===== src/rtl/mips_cpu_mem_port.sv =====
// Load/store port between the multicycle MIPS core and an Avalon-MM bus:
// lane steering, load extension, alignment checks, optional pipelined reads and a bus timeout.
module mips_cpu_mem_port #(
  parameter int ADDR_W    = 32,
  parameter int PIPELINED = 0,
  parameter int TIMEOUT   = 256,
  parameter int TO_W      = 16
) (
  input  logic              clk,
  input  logic              reset,
  input  logic              req_valid,
  output logic              req_ready,
  input  logic              req_write,
  input  logic [1:0]        req_size,
  input  logic              req_signed,
  input  logic [ADDR_W-1:0] req_addr,
  input  logic [31:0]       req_wdata,
  output logic              rsp_valid,
  output logic [31:0]       rsp_rdata,
  output logic              rsp_err,
  output logic [ADDR_W-1:0] mem_address,
  output logic              memread,
  output logic              memwrite,
  input  logic              waitrequest,
  output logic [31:0]       memwritedata,
  output logic [3:0]        byteenable,
  input  logic [31:0]       memreaddata,
  input  logic              readdatavalid
);

  localparam logic [1:0] S_IDLE  = 2'd0;
  localparam logic [1:0] S_BUS   = 2'd1;
  localparam logic [1:0] S_RDATA = 2'd2;
  localparam logic [1:0] S_RESP  = 2'd3;

  localparam logic            TO_EN   = (TIMEOUT != 0);
  localparam logic [TO_W-1:0] TO_LAST = TO_W'(TIMEOUT - 1);

  function automatic logic [3:0] lane_be(input logic [1:0] sz, input logic [1:0] a);
    case (sz)
      2'd0:    lane_be = 4'b0001 << a;
      2'd1:    lane_be = a[1] ? 4'b1100 : 4'b0011;
      default: lane_be = 4'b1111;
    endcase
  endfunction

  function automatic logic [31:0] lane_wdata(input logic [1:0] sz, input logic [31:0] d);
    case (sz)
      2'd0:    lane_wdata = {4{d[7:0]}};
      2'd1:    lane_wdata = {2{d[15:0]}};
      default: lane_wdata = d;
    endcase
  endfunction

  function automatic logic [31:0] load_extract(input logic [31:0] d, input logic [1:0] sz,
                                               input logic [1:0] a, input logic sgn);
    logic [31:0] s;
    s = d >> {a, 3'b000};
    case (sz)
      2'd0:    load_extract = {{24{sgn & s[7]}}, s[7:0]};
      2'd1:    load_extract = {{16{sgn & s[15]}}, s[15:0]};
      default: load_extract = d;
    endcase
  endfunction

  logic [1:0]      state;
  logic [1:0]      size_q;
  logic [1:0]      lane_q;
  logic            signed_q;
  logic            write_q;
  logic [TO_W-1:0] to_cnt;
  logic            accept;
  logic            bad_req;
  logic            timed_out;
  logic [31:0]     rd_ext;

  assign accept    = req_valid && req_ready;
  assign bad_req   = (req_size == 2'd3) ||
                     ((req_size == 2'd1) && req_addr[0]) ||
                     ((req_size == 2'd2) && (req_addr[1:0] != 2'b00));
  assign timed_out = TO_EN && (to_cnt == TO_LAST);
  assign rd_ext    = load_extract(memreaddata, size_q, lane_q, signed_q);

  // Transaction FSM; every output is a register updated here.
  always_ff @(posedge clk or negedge reset) begin
    if (!reset) begin
      state        <= S_IDLE;
      req_ready    <= 1'b1;
      rsp_valid    <= 1'b0;
      rsp_err      <= 1'b0;
      rsp_rdata    <= 32'h0;
      mem_address  <= '0;
      memread      <= 1'b0;
      memwrite     <= 1'b0;
      memwritedata <= 32'h0;
      byteenable   <= 4'b0000;
      size_q       <= 2'd0;
      lane_q       <= 2'd0;
      signed_q     <= 1'b0;
      write_q      <= 1'b0;
      to_cnt       <= '0;
    end else begin
      rsp_valid <= 1'b0;
      rsp_err   <= 1'b0;
      case (state)
        S_IDLE: begin
          if (accept) begin
            req_ready <= 1'b0;
            to_cnt    <= '0;
            rsp_rdata <= 32'h0;
            size_q    <= req_size;
            lane_q    <= req_addr[1:0];
            signed_q  <= req_signed;
            write_q   <= req_write;
            if (bad_req) begin
              state     <= S_RESP;
              rsp_valid <= 1'b1;
              rsp_err   <= 1'b1;
            end else begin
              state        <= S_BUS;
              mem_address  <= {req_addr[ADDR_W-1:2], 2'b00};
              byteenable   <= lane_be(req_size, req_addr[1:0]);
              memwritedata <= lane_wdata(req_size, req_wdata);
              memread      <= !req_write;
              memwrite     <= req_write;
            end
          end
        end
        S_BUS: begin
          to_cnt <= to_cnt + TO_W'(1);
          if (!waitrequest) begin
            memread  <= 1'b0;
            memwrite <= 1'b0;
            // A pipelined read completes here only if readdatavalid coincides with acceptance.
            if (write_q) begin
              state     <= S_RESP;
              rsp_valid <= 1'b1;
              rsp_rdata <= 32'h0;
            end else if ((PIPELINED == 0) || readdatavalid) begin
              state     <= S_RESP;
              rsp_valid <= 1'b1;
              rsp_rdata <= rd_ext;
            end else if (timed_out) begin
              state     <= S_RESP;
              rsp_valid <= 1'b1;
              rsp_err   <= 1'b1;
              rsp_rdata <= 32'h0;
            end else begin
              state <= S_RDATA;
            end
          end else if (timed_out) begin
            memread   <= 1'b0;
            memwrite  <= 1'b0;
            state     <= S_RESP;
            rsp_valid <= 1'b1;
            rsp_err   <= 1'b1;
            rsp_rdata <= 32'h0;
          end
        end
        S_RDATA: begin
          to_cnt <= to_cnt + TO_W'(1);
          if (readdatavalid) begin
            state     <= S_RESP;
            rsp_valid <= 1'b1;
            rsp_rdata <= rd_ext;
          end else if (timed_out) begin
            state     <= S_RESP;
            rsp_valid <= 1'b1;
            rsp_err   <= 1'b1;
            rsp_rdata <= 32'h0;
          end
        end
        S_RESP: begin
          state     <= S_IDLE;
          req_ready <= 1'b1;
        end
        default: begin
          state     <= S_IDLE;
          req_ready <= 1'b1;
          memread   <= 1'b0;
          memwrite  <= 1'b0;
        end
      endcase
    end
  end

endmodule


===== config.mk =====
export PLATFORM = asap7
export DESIGN_NAME = mips_cpu_mem_port
export DESIGN_NICKNAME = d
export VERILOG_FILES = /design/src/rtl/mips_cpu_mem_port.sv
export SDC_FILE = /design/constraint.sdc
export NUM_CORES = 1
export LEC_CHECK = 0
export BUFFER_PORTS_ARGS = -buffer_cell BUFx2_ASAP7_75t_R
export CORE_MARGIN = 1
export CORE_UTILIZATION = 53
export CORNER = BC
export CTS_CLUSTER_DIAMETER = 25
export DETAILED_ROUTE_END_ITERATION = 10
export GPL_ROUTABILITY_DRIVEN = 0
export GPL_TIMING_DRIVEN = 0
export PLACE_DENSITY_LB_ADDON = 0.08
export SLEW_MARGIN = 20
export SYNTH_ARGS = -nofsm -noshare
export SYNTH_HDL_FRONTEND = slang
export SYNTH_SLANG_ARGS = --single-unit

===== constraint.sdc =====
# times in ps, capacitances in fF
create_clock -name clk -period 480 [get_ports clk]
set_input_delay 96 -clock clk [delete_from_list [all_inputs] [get_ports clk]]
set_output_delay 96 -clock clk [all_outputs]
set_load 10 [all_outputs]

==> results of run 1 <==
## metrics by stage
| stage | cell area [µm²] | hold WS [ps] | power (W) | setup slack (ps) | utilization, % |
|---|---|---|---|---|---|
| global placement | 124 | 38.5 | 0.00202 | 167 | 67.0 |
| detailed placement | 125 | 38.7 | 0.00203 | 206 | 67.3 |
| finish | 131 | 36.5 | 0.00246 | 221 | 70.6 |
| floorplan | 107 | 37.2 | 0.00176 | 237 | - |
| CTS | 131 | 38.8 | 0.00246 | 219 | 70.6 |
| global route | 131 | 36.4 | 0.00252 | 213 | 70.6 |
## critical path: stages (launching register included)
cell and delay [ps]:
DFFASRHQNx1_ASAP7_75t_R 53, INVx2_ASAP7_75t_R 17, BUFx2_ASAP7_75t_R 29
## layout by cell type (no fill, tap or decap), types with 7 or more instances in the layout
cell type / n
AND2x2_ASAP7_75t_R: 65
AND3x1_ASAP7_75t_R: 10
AND4x1_ASAP7_75t_R: 11
AO21x1_ASAP7_75t_R: 81
AO221x1_ASAP7_75t_R: 29
AOI21x1_ASAP7_75t_R: 31
BUFx10_ASAP7_75t_R: 16
BUFx2_ASAP7_75t_R: 242
BUFx3_ASAP7_75t_R: 11
DFFASRHQNx1_ASAP7_75t_R: 127
INVx1_ASAP7_75t_R: 130
INVx5_ASAP7_75t_R: 7
NAND2x1_ASAP7_75t_R: 49
OA211x2_ASAP7_75t_R: 46
OA21x2_ASAP7_75t_R: 15
OAI21x1_ASAP7_75t_R: 9
OR2x2_ASAP7_75t_R: 16
OR3x1_ASAP7_75t_R: 13
OR4x1_ASAP7_75t_R: 7
TIEHIx1_ASAP7_75t_R: 127
## final timing paths
check | to | slack (ps) | cells after the start
max | req_ready | 221 | 2
min reg2reg | rsp_rdata[14]$_DFFE_PN0P_ | 39 | 1
min | rsp_rdata[18]$_DFFE_PN0P_ | 36 | 1
max reg2reg | to_cnt[13]$_DFFE_PN0P_ | 255 | 5
min in group clk | rsp_rdata[14]$_DFFE_PN0P_ | 39 | 1
max in group asynchronous | memwritedata[27]$_DFFE_PN0P_ | 340 | 3
## Yosys cell counts (all sizes together) (4+ instances only)
master	instances	share of area (%)
AND2	66	5.8
AND3	10	0.87
AND4	11	1.1
AO21	81	7.0
AO221	29	4.2
AO32	4	0.46
AOI21	31	3.6
BUF	49	3.7
DFFASRHQN	127	48
INV	132	5.7
NAND2	49	4.2
NOR2	6	0.58
OA21	15	1.5
OA211	46	5.3
OAI21	9	1.0
OAI22	4	0.58
OR2	16	1.4
OR3	13	1.1
OR4	7	0.71
XOR2	6	0.95
## power by group through the flow
stage / sequential, W / clock (W) / combinational (W)
finish: 0.000685 / 0.000432 / 0.00134
global route: 0.000694 / 0.000449 / 0.00138
CTS: 0.000686 / 0.000435 / 0.00134
detailed placement: 0.000694 / 0 / 0.00133
global placement: 0.000693 / 0 / 0.00133
floorplan: 0.000683 / 0 / 0.00108
## state kept, by name (all words and copies together), names as in the netlist
register      flops
byteenable        4
lane_q            2
size_q            2
memwrite          1
memread           1
mem_address      30
signed_q          1
rsp_err           1
rsp_rdata        32
state             2
write_q           1
rsp_valid         1
memwritedata     32
to_cnt           16
req_ready         1
## layer usage
metal	vias to the layer above	share of wire (%)
M4	150	14
M5	2	6.2
M2	4383	33
M6	0	0
M7	-	0
M1	3012	-
M3	638	47
## logic make-up (layout without fill, tap and decap cells)
logic type / count (synthesis) / count (layout) / synth area share, %
and+or+nand+nor: 181 / 181 / 16.1
AOI/OAI and AO/OA: 229 / 229 / 25.4
DFF: 127 / 127 / 47.6
buffers and inverters: 181 / 420 / 9.46
other: 2 / 129 / 0.0865
xor gates and xnor gates: 8 / 8 / 1.27
## final cells by class
class                      count  area (µm²)  share of cell area [%]
sequential                   127        48.1                    36.7
multi-input combinational    418        43.3                    33.0
timing repair buffer         207        15.6                    11.9
inverter                     132        5.80                    4.42
tie                          129        5.64                    4.30
buffer                        49        3.76                    2.87
clock buffer                  18        3.60                    2.74
tap                          100        2.92                    2.22
clock inverter                14        2.49                    1.90
==> impl_metrics.xml, run 1 <==
<?xml version="1.0" encoding="UTF-8"?>
<metrics>
  <group name="run_status">
    <metric name="outcome" unit="">finished clean</metric>
  </group>
  <group name="clock_tree">
    <metric name="cts_hold_buffers" unit="">0</metric>
    <metric name="cts_setup_buffers" unit="">0</metric>
    <metric name="clock_tree_from_tritoncts" unit="">built</metric>
    <metric name="post_cts_resized" unit="">0</metric>
    <metric name="htree_num_levels" unit="">4</metric>
    <metric name="clk_latency" unit="ps">62</metric>
    <metric name="ctsRootBufferMaster" unit="">BUFx4_ASAP7_75t_R</metric>
    <metric name="number_of_buffers_created_by_cts" unit="">17</metric>
    <metric name="cts_buffer_depth" unit="">2</metric>
    <metric name="number_of_clock_sinks" unit="">127</metric>
    <metric name="clkSlewWorstSetupHoldPaths" unit="ps">13</metric>
  </group>
  <group name="global_route">
    <metric name="gr-usage-all-layers" unit="%">12.1</metric>
    <metric name="grt_pass1_wl" unit="µm">3790</metric>
    <metric name="grt_max_degree" unit="">47</metric>
    <metric name="grt_use_m3" unit="%">23.3</metric>
    <metric name="grt_pass1_vias" unit="">7559</metric>
    <metric name="grt_use_m2" unit="%">26.9</metric>
    <metric name="overflow" unit="">0</metric>
    <metric name="layer_with_the_highest_usage" unit="">M2</metric>
    <metric name="grtUsagem4" unit="%">4.80</metric>
  </group>
  <group name="synth">
    <metric name="synthDistinctLibCells" unit="">34</metric>
    <metric name="synth-seq-cells" unit="">127</metric>
    <metric name="synthArstFlopShare" unit="%">100</metric>
    <metric name="synth_area_per_cell" unit="µm²">0.139</metric>
    <metric name="synth_flop_cell" unit="">DFFASRHQNx1_ASAP7_75t_R</metric>
    <metric name="post_synth_instance_area" unit="µm²">101</metric>
    <metric name="seq_area_frac_synth" unit="%">47.6</metric>
    <metric name="ys.warnings.count" unit="">1</metric>
    <metric name="postSynthCellCount" unit="">728</metric>
  </group>
  <group name="routing">
    <metric name="m2Wirelength" unit="µm">815</metric>
    <metric name="avgRoutedWirePerCell" unit="µm">2.05</metric>
    <metric name="route.m3.wl" unit="µm">1150</metric>
    <metric name="vias_per_cell" unit="">6.86</metric>
    <metric name="totalWireLength" unit="µm">2450</metric>
    <metric name="number_of_design_rule_violations_left_after_detail_routing" unit="">0</metric>
    <metric name="dr_vias" unit="">8185</metric>
    <metric name="first_pass_iters" unit="">4</metric>
    <metric name="routed-wl-m4" unit="µm">333</metric>
    <metric name="drt_iter0_drc" unit="">214</metric>
    <metric name="postRouteAntennaNets" unit="">0</metric>
  </group>
  <group name="die">
    <metric name="die_height" unit="µm">15.8</metric>
    <metric name="io_pins" unit="">210</metric>
    <metric name="design.core.area" unit="µm²">186</metric>
    <metric name="initial_utilization" unit="%">54.4</metric>
    <metric name="chipWidth" unit="µm">15.8</metric>
    <metric name="die_area" unit="µm²">250</metric>
    <metric name="core.rowCount" unit="">50</metric>
  </group>
  <group name="sta">
    <metric name="worst_pin_slew" unit="ps">119</metric>
    <metric name="count_of_final_setup_violators" unit="">0</metric>
    <metric name="drv_slew" unit="">0</metric>
    <metric name="timing_hold_violations_final" unit="">0</metric>
    <metric name="grt_setup_unrepaired" unit="">false</metric>
    <metric name="max_slew_margin" unit="%">62.7</metric>
    <metric name="period_minus_slack" unit="ps">259</metric>
    <metric name="timing.final.crit_share" unit="%">53.9</metric>
    <metric name="fmax" unit="GHz">3.86</metric>
    <metric name="clock-skew-final" unit="ps">3.96</metric>
    <metric name="setup_tns" unit="ps">0</metric>
  </group>
  <group name="setup_path">
    <metric name="timing.setup.critical_path_class" unit="">register to output pin</metric>
    <metric name="worstPathRequired" unit="ps">384</metric>
    <metric name="timing.rr.start" unit="">to_cnt[0]$_DFFE_PN0P_</metric>
    <metric name="critical_path.endpoint_type" unit="">output pin</metric>
    <metric name="worstSetupStartpointType" unit="">register</metric>
    <metric name="worstSetupStartpoint" unit="">req_ready$_DFFE_PN1P_</metric>
    <metric name="critical_path.max_fanout" unit="">5</metric>
    <metric name="timing.critical_path.arrival" unit="ps">163</metric>
  </group>
  <group name="power_and_ir_drop">
    <metric name="cellLeakagePower" unit="nW">65.7</metric>
    <metric name="power_frac_clock" unit="%">17.6</metric>
    <metric name="ir_drop" unit="mV">5.64</metric>
    <metric name="internal_power" unit="W">0.00129</metric>
    <metric name="p_sw_share" unit="%">47.4</metric>
    <metric name="net-switching-power" unit="W">0.00116</metric>
    <metric name="power.density_cell_area" unit="mW/mm²">18700</metric>
    <metric name="power.share.combinational" unit="%">54.5</metric>
    <metric name="seqPwrFrac" unit="%">27.9</metric>
  </group>
  <group name="placed_design">
    <metric name="dp.cells" unit="">1162</metric>
    <metric name="detailed_place_hpwl" unit="µm">1880</metric>
    <metric name="placement.io_buffers" unit="">205</metric>
  </group>
  <group name="final_layout">
    <metric name="drive_gt1_share" unit="%">40.7</metric>
    <metric name="synthToLayoutAreaGrowth" unit="%">29.8</metric>
    <metric name="stdcell_count" unit="">1194</metric>
    <metric name="fill_cells" unit="">1069</metric>
    <metric name="final_net_count" unit="">1186</metric>
    <metric name="antennaDiodeCount" unit="">0</metric>
  </group>
  <group name="min_path">
    <metric name="hold_class" unit="">input port to asynchronous set/reset pin</metric>
  </group>
  <group name="run">
    <metric name="drv_cap" unit="">0</metric>
  </group>
</metrics>
(Power assumes the default switching activity.)
==> inputs of run 2 (changes only) <==
--- a/config.mk
+++ b/config.mk
@@ -7,7 +7,7 @@
 export LEC_CHECK = 0
 export BUFFER_PORTS_ARGS = -buffer_cell BUFx2_ASAP7_75t_R
 export CORE_MARGIN = 1
-export CORE_UTILIZATION = 53
+export CORE_UTILIZATION = 49
 export CORNER = BC
 export CTS_CLUSTER_DIAMETER = 25
 export DETAILED_ROUTE_END_ITERATION = 10
==> constraint.sdc (replaced) <==
# times in ps, capacitances in fF
create_clock -name clk -period 210 [get_ports clk]
set_input_delay 42 -clock clk [delete_from_list [all_inputs] [get_ports clk]]
set_output_delay 42 -clock clk [all_outputs]
set_load 10 [all_outputs]
==> impl_metrics.xml, run 2 (synthesis results as in run 1) <==
<?xml version="1.0" encoding="UTF-8"?>
<metrics>
  <group name="run_status">
    <metric name="outcome" unit="">complete, but fails checks</metric>
    <metric name="violations" unit="">setup timing</metric>
  </group>
  <group name="placed_design">
    <metric name="placement.io_buffers" unit="">205</metric>
    <metric name="place_area" unit="µm²">125</metric>
    <metric name="detailed_place_hpwl" unit="µm">1890</metric>
    <metric name="dp.cells" unit="">1166</metric>
  </group>
  <group name="setup_path">
    <metric name="timing.critical_path.arrival" unit="ps">256</metric>
    <metric name="critPathSlowestCell" unit="">DFFASRHQNx1_ASAP7_75t_R</metric>
    <metric name="crit_buf_inv" unit="">0</metric>
    <metric name="worstSetupStartpointType" unit="">register</metric>
    <metric name="crit_chain" unit="">OR4x1, OR5x1, OR5x1, XOR2x2, AND2x4</metric>
    <metric name="critPathMostFrequentCell" unit="">OR5x1_ASAP7_75t_R</metric>
    <metric name="critical_path.max_fanout" unit="">5</metric>
    <metric name="timing.setup.critical_path_class" unit="">register to register</metric>
    <metric name="critical_path.endpoint_type" unit="">register</metric>
    <metric name="highest_cell_delay_on_the_worst_timing_path" unit="ps">47</metric>
    <metric name="worstPathRequired" unit="ps">256</metric>
    <metric name="crit_family" unit="">simple AND/OR/NAND/NOR gates</metric>
  </group>
  <group name="sta">
    <metric name="max_slew_margin" unit="%">67.3</metric>
    <metric name="worst_pin_slew" unit="ps">105</metric>
    <metric name="clock-skew-final" unit="ps">3.78</metric>
    <metric name="timing.final.crit_share" unit="%">100</metric>
    <metric name="fin_hold_ws" unit="ps">2.91</metric>
    <metric name="setup_ws" unit="ps">-0.112</metric>
    <metric name="timing_hold_violations_final" unit="">0</metric>
    <metric name="count_of_final_setup_violators" unit="">1</metric>
    <metric name="fmax" unit="GHz">4.76</metric>
    <metric name="period_minus_slack" unit="ps">210</metric>
    <metric name="grt_setup_unrepaired" unit="">true</metric>
    <metric name="drv_slew" unit="">0</metric>
  </group>
  <group name="final_layout">
    <metric name="reg.largest.list" unit="">memwritedata x32, rsp_rdata x32, mem_address x30</metric>
    <metric name="synthToLayoutAreaGrowth" unit="%">33.1</metric>
    <metric name="fill_cells" unit="">1127</metric>
    <metric name="mostFrequentLayoutCell" unit="">BUFx2_ASAP7_75t_R</metric>
    <metric name="final-seq-area" unit="µm²">48.1</metric>
    <metric name="layout.cell_area.non_filler" unit="µm²">135</metric>
    <metric name="drive_gt1_share" unit="%">43.0</metric>
    <metric name="final_util" unit="%">67.0</metric>
    <metric name="multiInputGateArea" unit="µm²">43.4</metric>
    <metric name="mostFrequentLayoutCells" unit="">BUFx2_ASAP7_75t_R, INVx1_ASAP7_75t_R, DFFASRHQNx1_ASAP7_75t_R, TIEHIx1_ASAP7_75t_R, AO21x1_ASAP7_75t_R</metric>
    <metric name="antennaDiodeCount" unit="">0</metric>
    <metric name="final_net_count" unit="">1226</metric>
    <metric name="stdcell_count" unit="">1238</metric>
  </group>
  <group name="clock_tree">
    <metric name="clkSlewWorstSetupHoldPaths" unit="ps">13</metric>
    <metric name="number_of_buffers_created_by_cts" unit="">17</metric>
    <metric name="htree_num_levels" unit="">4</metric>
    <metric name="cts_buffer_depth" unit="">2</metric>
    <metric name="clk_latency" unit="ps">62</metric>
    <metric name="number_of_clock_sinks" unit="">127</metric>
    <metric name="clock_tree_from_tritoncts" unit="">built</metric>
    <metric name="ctsRootBufferMaster" unit="">BUFx4_ASAP7_75t_R</metric>
  </group>
  <group name="power_and_ir_drop">
    <metric name="power.share.combinational" unit="%">55.2</metric>
    <metric name="ir_drop" unit="mV">11.4</metric>
    <metric name="p_sw_share" unit="%">46.3</metric>
    <metric name="power.density_cell_area" unit="mW/mm²">42800</metric>
    <metric name="power_frac_clock" unit="%">17.8</metric>
    <metric name="total_power" unit="W">0.00576</metric>
    <metric name="net-switching-power" unit="W">0.00267</metric>
    <metric name="cellLeakagePower" unit="nW">69.5</metric>
    <metric name="internal_power" unit="W">0.00310</metric>
    <metric name="seqPwrFrac" unit="%">27.0</metric>
  </group>
  <group name="die">
    <metric name="io_pins" unit="">210</metric>
    <metric name="core.rowCount" unit="">52</metric>
    <metric name="initial_utilization" unit="%">50.3</metric>
    <metric name="design.core.area" unit="µm²">201</metric>
    <metric name="die_height" unit="µm">16.4</metric>
    <metric name="die_area" unit="µm²">268</metric>
    <metric name="chipWidth" unit="µm">16.4</metric>
  </group>
  <group name="global_route">
    <metric name="grt_pass1_wl" unit="µm">3810</metric>
    <metric name="grt_pass1_vias" unit="">7627</metric>
    <metric name="overflow" unit="">0</metric>
    <metric name="gr-usage-all-layers" unit="%">11.2</metric>
    <metric name="grt_max_degree" unit="">48</metric>
  </group>
  <group name="routing">
    <metric name="first_pass_iters" unit="">4</metric>
    <metric name="number_of_design_rule_violations_left_after_detail_routing" unit="">0</metric>
    <metric name="dr_vias" unit="">8359</metric>
    <metric name="drt_iter0_drc" unit="">236</metric>
    <metric name="vias_per_cell" unit="">6.75</metric>
    <metric name="avgRoutedWirePerCell" unit="µm">2.03</metric>
    <metric name="totalWireLength" unit="µm">2510</metric>
    <metric name="postRouteAntennaNets" unit="">0</metric>
  </group>
  <group name="min_path">
    <metric name="hold_class" unit="">input port to register</metric>
  </group>
  <group name="run">
    <metric name="drv_cap" unit="">0</metric>
  </group>
</metrics>
run 2: cell count changes in the layout (fill, tap and decap cells not counted), sizes merged:
| cell | previous run | this run |
|---|---|---|
| BUF | 274 | 317 |
| CKINVDC | 5 | 1 |
| INV | 141 | 142 |
run 2: worst register-to-register path, delay by kind of cell (launching register included):
kind	cells	stage delay [ps]
DFF	1	47
and+or+nand+nor	4	122
xor gates and xnor gates	1	25
run 2: timing repair:
item	4_1_cts	5_1_grt
hold endpoints to repair	59	3
resized for setup	6	19
setup buffers	8	7
cloned	0	1
endpoints found under the setup margin	68	87
hold buffers	22	3
pin swaps	4	5
run 2: worst paths after layout:
path,start,to,slack (ps),depth (start not counted)
worst min register to register,memread$_DFFE_PN0P_,memread$_DFFE_PN0P_,39,1
worst min-delay path,req_addr[3],mem_address[3]$_DFFE_PN0P_,3,3
worst max register to register,to_cnt[2]$_DFFE_PN0P_,to_cnt[13]$_DFFE_PN0P_,-0.1,5
min in group asynchronous,reset,rsp_rdata[18]$_DFFE_PN0P_,11,3
max in group asynchronous,reset,req_ready$_DFFE_PN1P_,104,4
worst max-delay path,to_cnt[2]$_DFFE_PN0P_,to_cnt[13]$_DFFE_PN0P_,-0.1,5
run 2: routing by layer:
metal | track usage, % | vias to the layer above | wire length, µm
M1 | - | 3092 | -
M2 | 25.9 | 4508 | 883
M3 | 21.5 | 617 | 1170
M4 | 4.03 | 142 | 316
M5 | 3.86 | 0 | 138
M6 | 0 | 0 | 0
M7 | 0 | - | 0
run 2: layout make-up:
| cell class | count | area share [%] |
|---|---|---|
| plain buffers | 48 | 3.09 |
| clock buffers | 21 | 3.08 |
| clock inverters | 11 | 0.997 |
| inverters | 132 | 4.31 |
| multi-input cells | 418 | 32.2 |
| flip-flops and latches | 127 | 35.8 |
| well taps | 104 | 2.25 |
| tie cells | 129 | 4.19 |
| repair buffers | 248 | 14.0 |
run 2: power groups by stage:
stage,Sequential [W],Combinational [W],Clock (W)
3_5_place_dp,0.00159,0.00305,0
5_1_grt,0.00157,0.00328,0.00106
2_1_floorplan,0.00156,0.00246,0
4_1_cts,0.00156,0.00312,0.00103
6_report,0.00155,0.00318,0.00102
3_3_place_gp,0.00159,0.00304,0
run 2: metrics by stage:
| step | setup WS, ps | setup TNS, ps |
|---|---|---|
| floorplan | -0.215 | -0.215 |
| global placement | -50.7 | -409 |
| detailed placement | -11.3 | -437 |
| CTS | 0.196 | 0 |
| global route | -2.67 | -5.20 |
| finish | -0.112 | -0.112 |
==> inputs of run 3 (changes only) <==
--- a/config.mk
+++ b/config.mk
@@ -7,7 +7,7 @@
 export LEC_CHECK = 0
 export BUFFER_PORTS_ARGS = -buffer_cell BUFx2_ASAP7_75t_R
 export CORE_MARGIN = 1
-export CORE_UTILIZATION = 49
+export CORE_UTILIZATION = 53
 export CORNER = BC
 export CTS_CLUSTER_DIAMETER = 25
 export DETAILED_ROUTE_END_ITERATION = 10
==> constraint.sdc (replaced) <==
# times in ps, capacitances in fF
create_clock -name clk -period 253 [get_ports clk]
set_input_delay 50.6 -clock clk [delete_from_list [all_inputs] [get_ports clk]]
set_output_delay 50.6 -clock clk [all_outputs]
set_load 10 [all_outputs]
==> impl_metrics.xml, run 3 (synthesis results as in run 1) <==
<?xml version="1.0" encoding="UTF-8"?>
<metrics>
  <group name="run_status">
    <metric name="outcome" unit="">finished clean</metric>
  </group>
  <group name="clock_tree">
    <metric name="post_cts_resized" unit="">0</metric>
    <metric name="clkSlewWorstSetupHoldPaths" unit="ps">12</metric>
    <metric name="clock_tree_from_tritoncts" unit="">built</metric>
    <metric name="number_of_clock_sinks" unit="">127</metric>
    <metric name="ctsRootBufferMaster" unit="">BUFx4_ASAP7_75t_R</metric>
    <metric name="cts_hold_buffers" unit="">2</metric>
    <metric name="htree_num_levels" unit="">4</metric>
    <metric name="number_of_buffers_created_by_cts" unit="">17</metric>
    <metric name="clk_latency" unit="ps">62</metric>
    <metric name="cts_setup_buffers" unit="">0</metric>
    <metric name="cts_buffer_depth" unit="">2</metric>
  </group>
  <group name="final_layout">
    <metric name="antennaDiodeCount" unit="">0</metric>
    <metric name="reg.largest.list" unit="">memwritedata x32, rsp_rdata x32, mem_address x30</metric>
    <metric name="fill_cells" unit="">1073</metric>
    <metric name="mostFrequentLayoutCell" unit="">BUFx2_ASAP7_75t_R</metric>
    <metric name="synthToLayoutAreaGrowth" unit="%">30.0</metric>
    <metric name="final_net_count" unit="">1188</metric>
    <metric name="mostFrequentLayoutCells" unit="">BUFx2_ASAP7_75t_R, INVx1_ASAP7_75t_R, DFFASRHQNx1_ASAP7_75t_R, TIEHIx1_ASAP7_75t_R, AO21x1_ASAP7_75t_R</metric>
    <metric name="drive_gt1_share" unit="%">40.8</metric>
  </group>
  <group name="routing">
    <metric name="first_pass_iters" unit="">4</metric>
    <metric name="vias_per_cell" unit="">6.84</metric>
    <metric name="avgRoutedWirePerCell" unit="µm">2.05</metric>
    <metric name="totalWireLength" unit="µm">2450</metric>
    <metric name="drt_iter0_drc" unit="">208</metric>
    <metric name="postRouteAntennaNets" unit="">0</metric>
    <metric name="number_of_design_rule_violations_left_after_detail_routing" unit="">0</metric>
    <metric name="dr_vias" unit="">8183</metric>
  </group>
  <group name="placed_design">
    <metric name="placement.io_buffers" unit="">205</metric>
    <metric name="detailedPlace.worstSlack" unit="ps">24.1</metric>
    <metric name="detailed_place_hpwl" unit="µm">1880</metric>
  </group>
  <group name="setup_path">
    <metric name="timing.rr.start" unit="">to_cnt[0]$_DFFE_PN0P_</metric>
    <metric name="critical_path.endpoint_type" unit="">register</metric>
    <metric name="crit-reg2reg-capture" unit="">to_cnt[13]$_DFFE_PN0P_</metric>
    <metric name="worstPathRequired" unit="ps">300</metric>
    <metric name="reg2regPathDepth" unit="">5</metric>
    <metric name="worst-r2r-setup-slack" unit="ps">28</metric>
    <metric name="timing.setup.critical_path_class" unit="">register to register</metric>
    <metric name="critical_path.max_fanout" unit="">6</metric>
    <metric name="timing.critical_path.arrival" unit="ps">273</metric>
    <metric name="worstSetupStartpointType" unit="">register</metric>
  </group>
  <group name="sta">
    <metric name="setup_ws" unit="ps">27.7</metric>
    <metric name="fmax" unit="GHz">4.44</metric>
    <metric name="timing.final.crit_share" unit="%">89.0</metric>
    <metric name="max_slew_margin" unit="%">61.1</metric>
    <metric name="drv_slew" unit="">0</metric>
    <metric name="clock-skew-final" unit="ps">4.05</metric>
    <metric name="timing_hold_violations_final" unit="">0</metric>
    <metric name="period_minus_slack" unit="ps">225</metric>
    <metric name="count_of_final_setup_violators" unit="">0</metric>
    <metric name="worst_pin_slew" unit="ps">124</metric>
    <metric name="grt_setup_unrepaired" unit="">false</metric>
  </group>
  <group name="power_and_ir_drop">
    <metric name="ir_drop" unit="mV">10.7</metric>
    <metric name="power.share.combinational" unit="%">54.5</metric>
    <metric name="total_power" unit="W">0.00466</metric>
    <metric name="cellLeakagePower" unit="nW">65.8</metric>
    <metric name="internal_power" unit="W">0.00245</metric>
    <metric name="power.density_cell_area" unit="mW/mm²">35400</metric>
    <metric name="seqPwrFrac" unit="%">27.9</metric>
    <metric name="p_sw_share" unit="%">47.4</metric>
    <metric name="power_frac_clock" unit="%">17.6</metric>
    <metric name="net-switching-power" unit="W">0.00221</metric>
  </group>
  <group name="die">
    <metric name="initial_utilization" unit="%">54.4</metric>
    <metric name="core.rowCount" unit="">50</metric>
    <metric name="die_area" unit="µm²">250</metric>
    <metric name="die_height" unit="µm">15.8</metric>
    <metric name="chipWidth" unit="µm">15.8</metric>
    <metric name="design.core.area" unit="µm²">186</metric>
    <metric name="io_pins" unit="">210</metric>
  </group>
  <group name="min_path">
    <metric name="hold_class" unit="">input port to asynchronous set/reset pin</metric>
  </group>
  <group name="global_route">
    <metric name="grt_max_degree" unit="">47</metric>
    <metric name="grt_pass1_wl" unit="µm">3790</metric>
    <metric name="gr-usage-all-layers" unit="%">12.1</metric>
    <metric name="grt_pass1_vias" unit="">7564</metric>
    <metric name="overflow" unit="">0</metric>
  </group>
  <group name="run">
    <metric name="drv_cap" unit="">0</metric>
  </group>
</metrics>
[run 3: worst max-delay path by stage]
stage	from	endpoint	slack, ps	depth (start not counted)
after floorplan	to_cnt[0]$_DFFE_PN0P_	to_cnt[13]$_DFFE_PN0P_	40	5
after detailed placement	req_size[1]	memwritedata[21]$_DFFE_PN0P_	24	8
after global placement	reset	req_ready$_DFFE_PN1P_	-14	1
after global routing	state[0]$_DFFE_PN0P_	rsp_rdata[17]$_DFFE_PN0P_	23	7
final	to_cnt[0]$_DFFE_PN0P_	to_cnt[13]$_DFFE_PN0P_	28	5
after CTS	to_cnt[0]$_DFFE_PN0P_	to_cnt[13]$_DFFE_PN0P_	29	5
[run 3: cell type report]
class | count | area, µm² | area share (%)
Clock buffer | 18 | 3.60 | 2.74
Inverter | 132 | 5.80 | 4.42
Multi-Input combinational cell | 418 | 43.3 | 32.9
Tap cell | 100 | 2.92 | 2.22
Timing Repair Buffer | 209 | 15.7 | 12.0
Sequential cell | 127 | 48.1 | 36.6
Clock inverter | 14 | 2.49 | 1.90
Tie cell | 129 | 5.64 | 4.29
Buffer | 49 | 3.76 | 2.86
[run 3: critical path: stages (launching register included)]
cell and delay, ps:
DFFASRHQNx1_ASAP7_75t_R 55, OR4x1_ASAP7_75t_R 35, OR5x1_ASAP7_75t_R 44, OR5x1_ASAP7_75t_R 37
XOR2x2_ASAP7_75t_R 26, AND2x4_ASAP7_75t_R 13
[run 3: per-layer routing]
layer | track usage, % | wire, µm
M2 | 26.9 | 828
M3 | 23.3 | 1150
M4 | 4.80 | 317
M5 | 4.49 | 150
M6 | 0 | 0
M7 | 0 | 0
[run 3: per-stage QoR]
| stage | TNS (ps) | std cells | utilization, % | hold slack [ps] | instance area, µm² |
|---|---|---|---|---|---|
| final | 0 | 1196 | 70.7 | 1.90 | 131 |
| after floorplan | 0 | 855 | - | 24.8 | 107 |
| after global placement | -14.1 | 1160 | 67.0 | 38.5 | 124 |
| after CTS | 0 | 1196 | 70.7 | 4.54 | 131 |
| after detailed placement | 0 | 1162 | 67.3 | 38.7 | 125 |
| after global routing | 0 | 1196 | 70.7 | 2.48 | 131 |
[run 3: power groups by stage]
stage                     Combinational, W  Sequential, W  Clock (W)
after global routing               0.00262        0.00132   0.000852
after global placement             0.00252        0.00132          0
after detailed placement           0.00253        0.00132          0
final                              0.00254        0.00130   0.000819
after CTS                          0.00254        0.00130   0.000825
after floorplan                    0.00204        0.00130          0
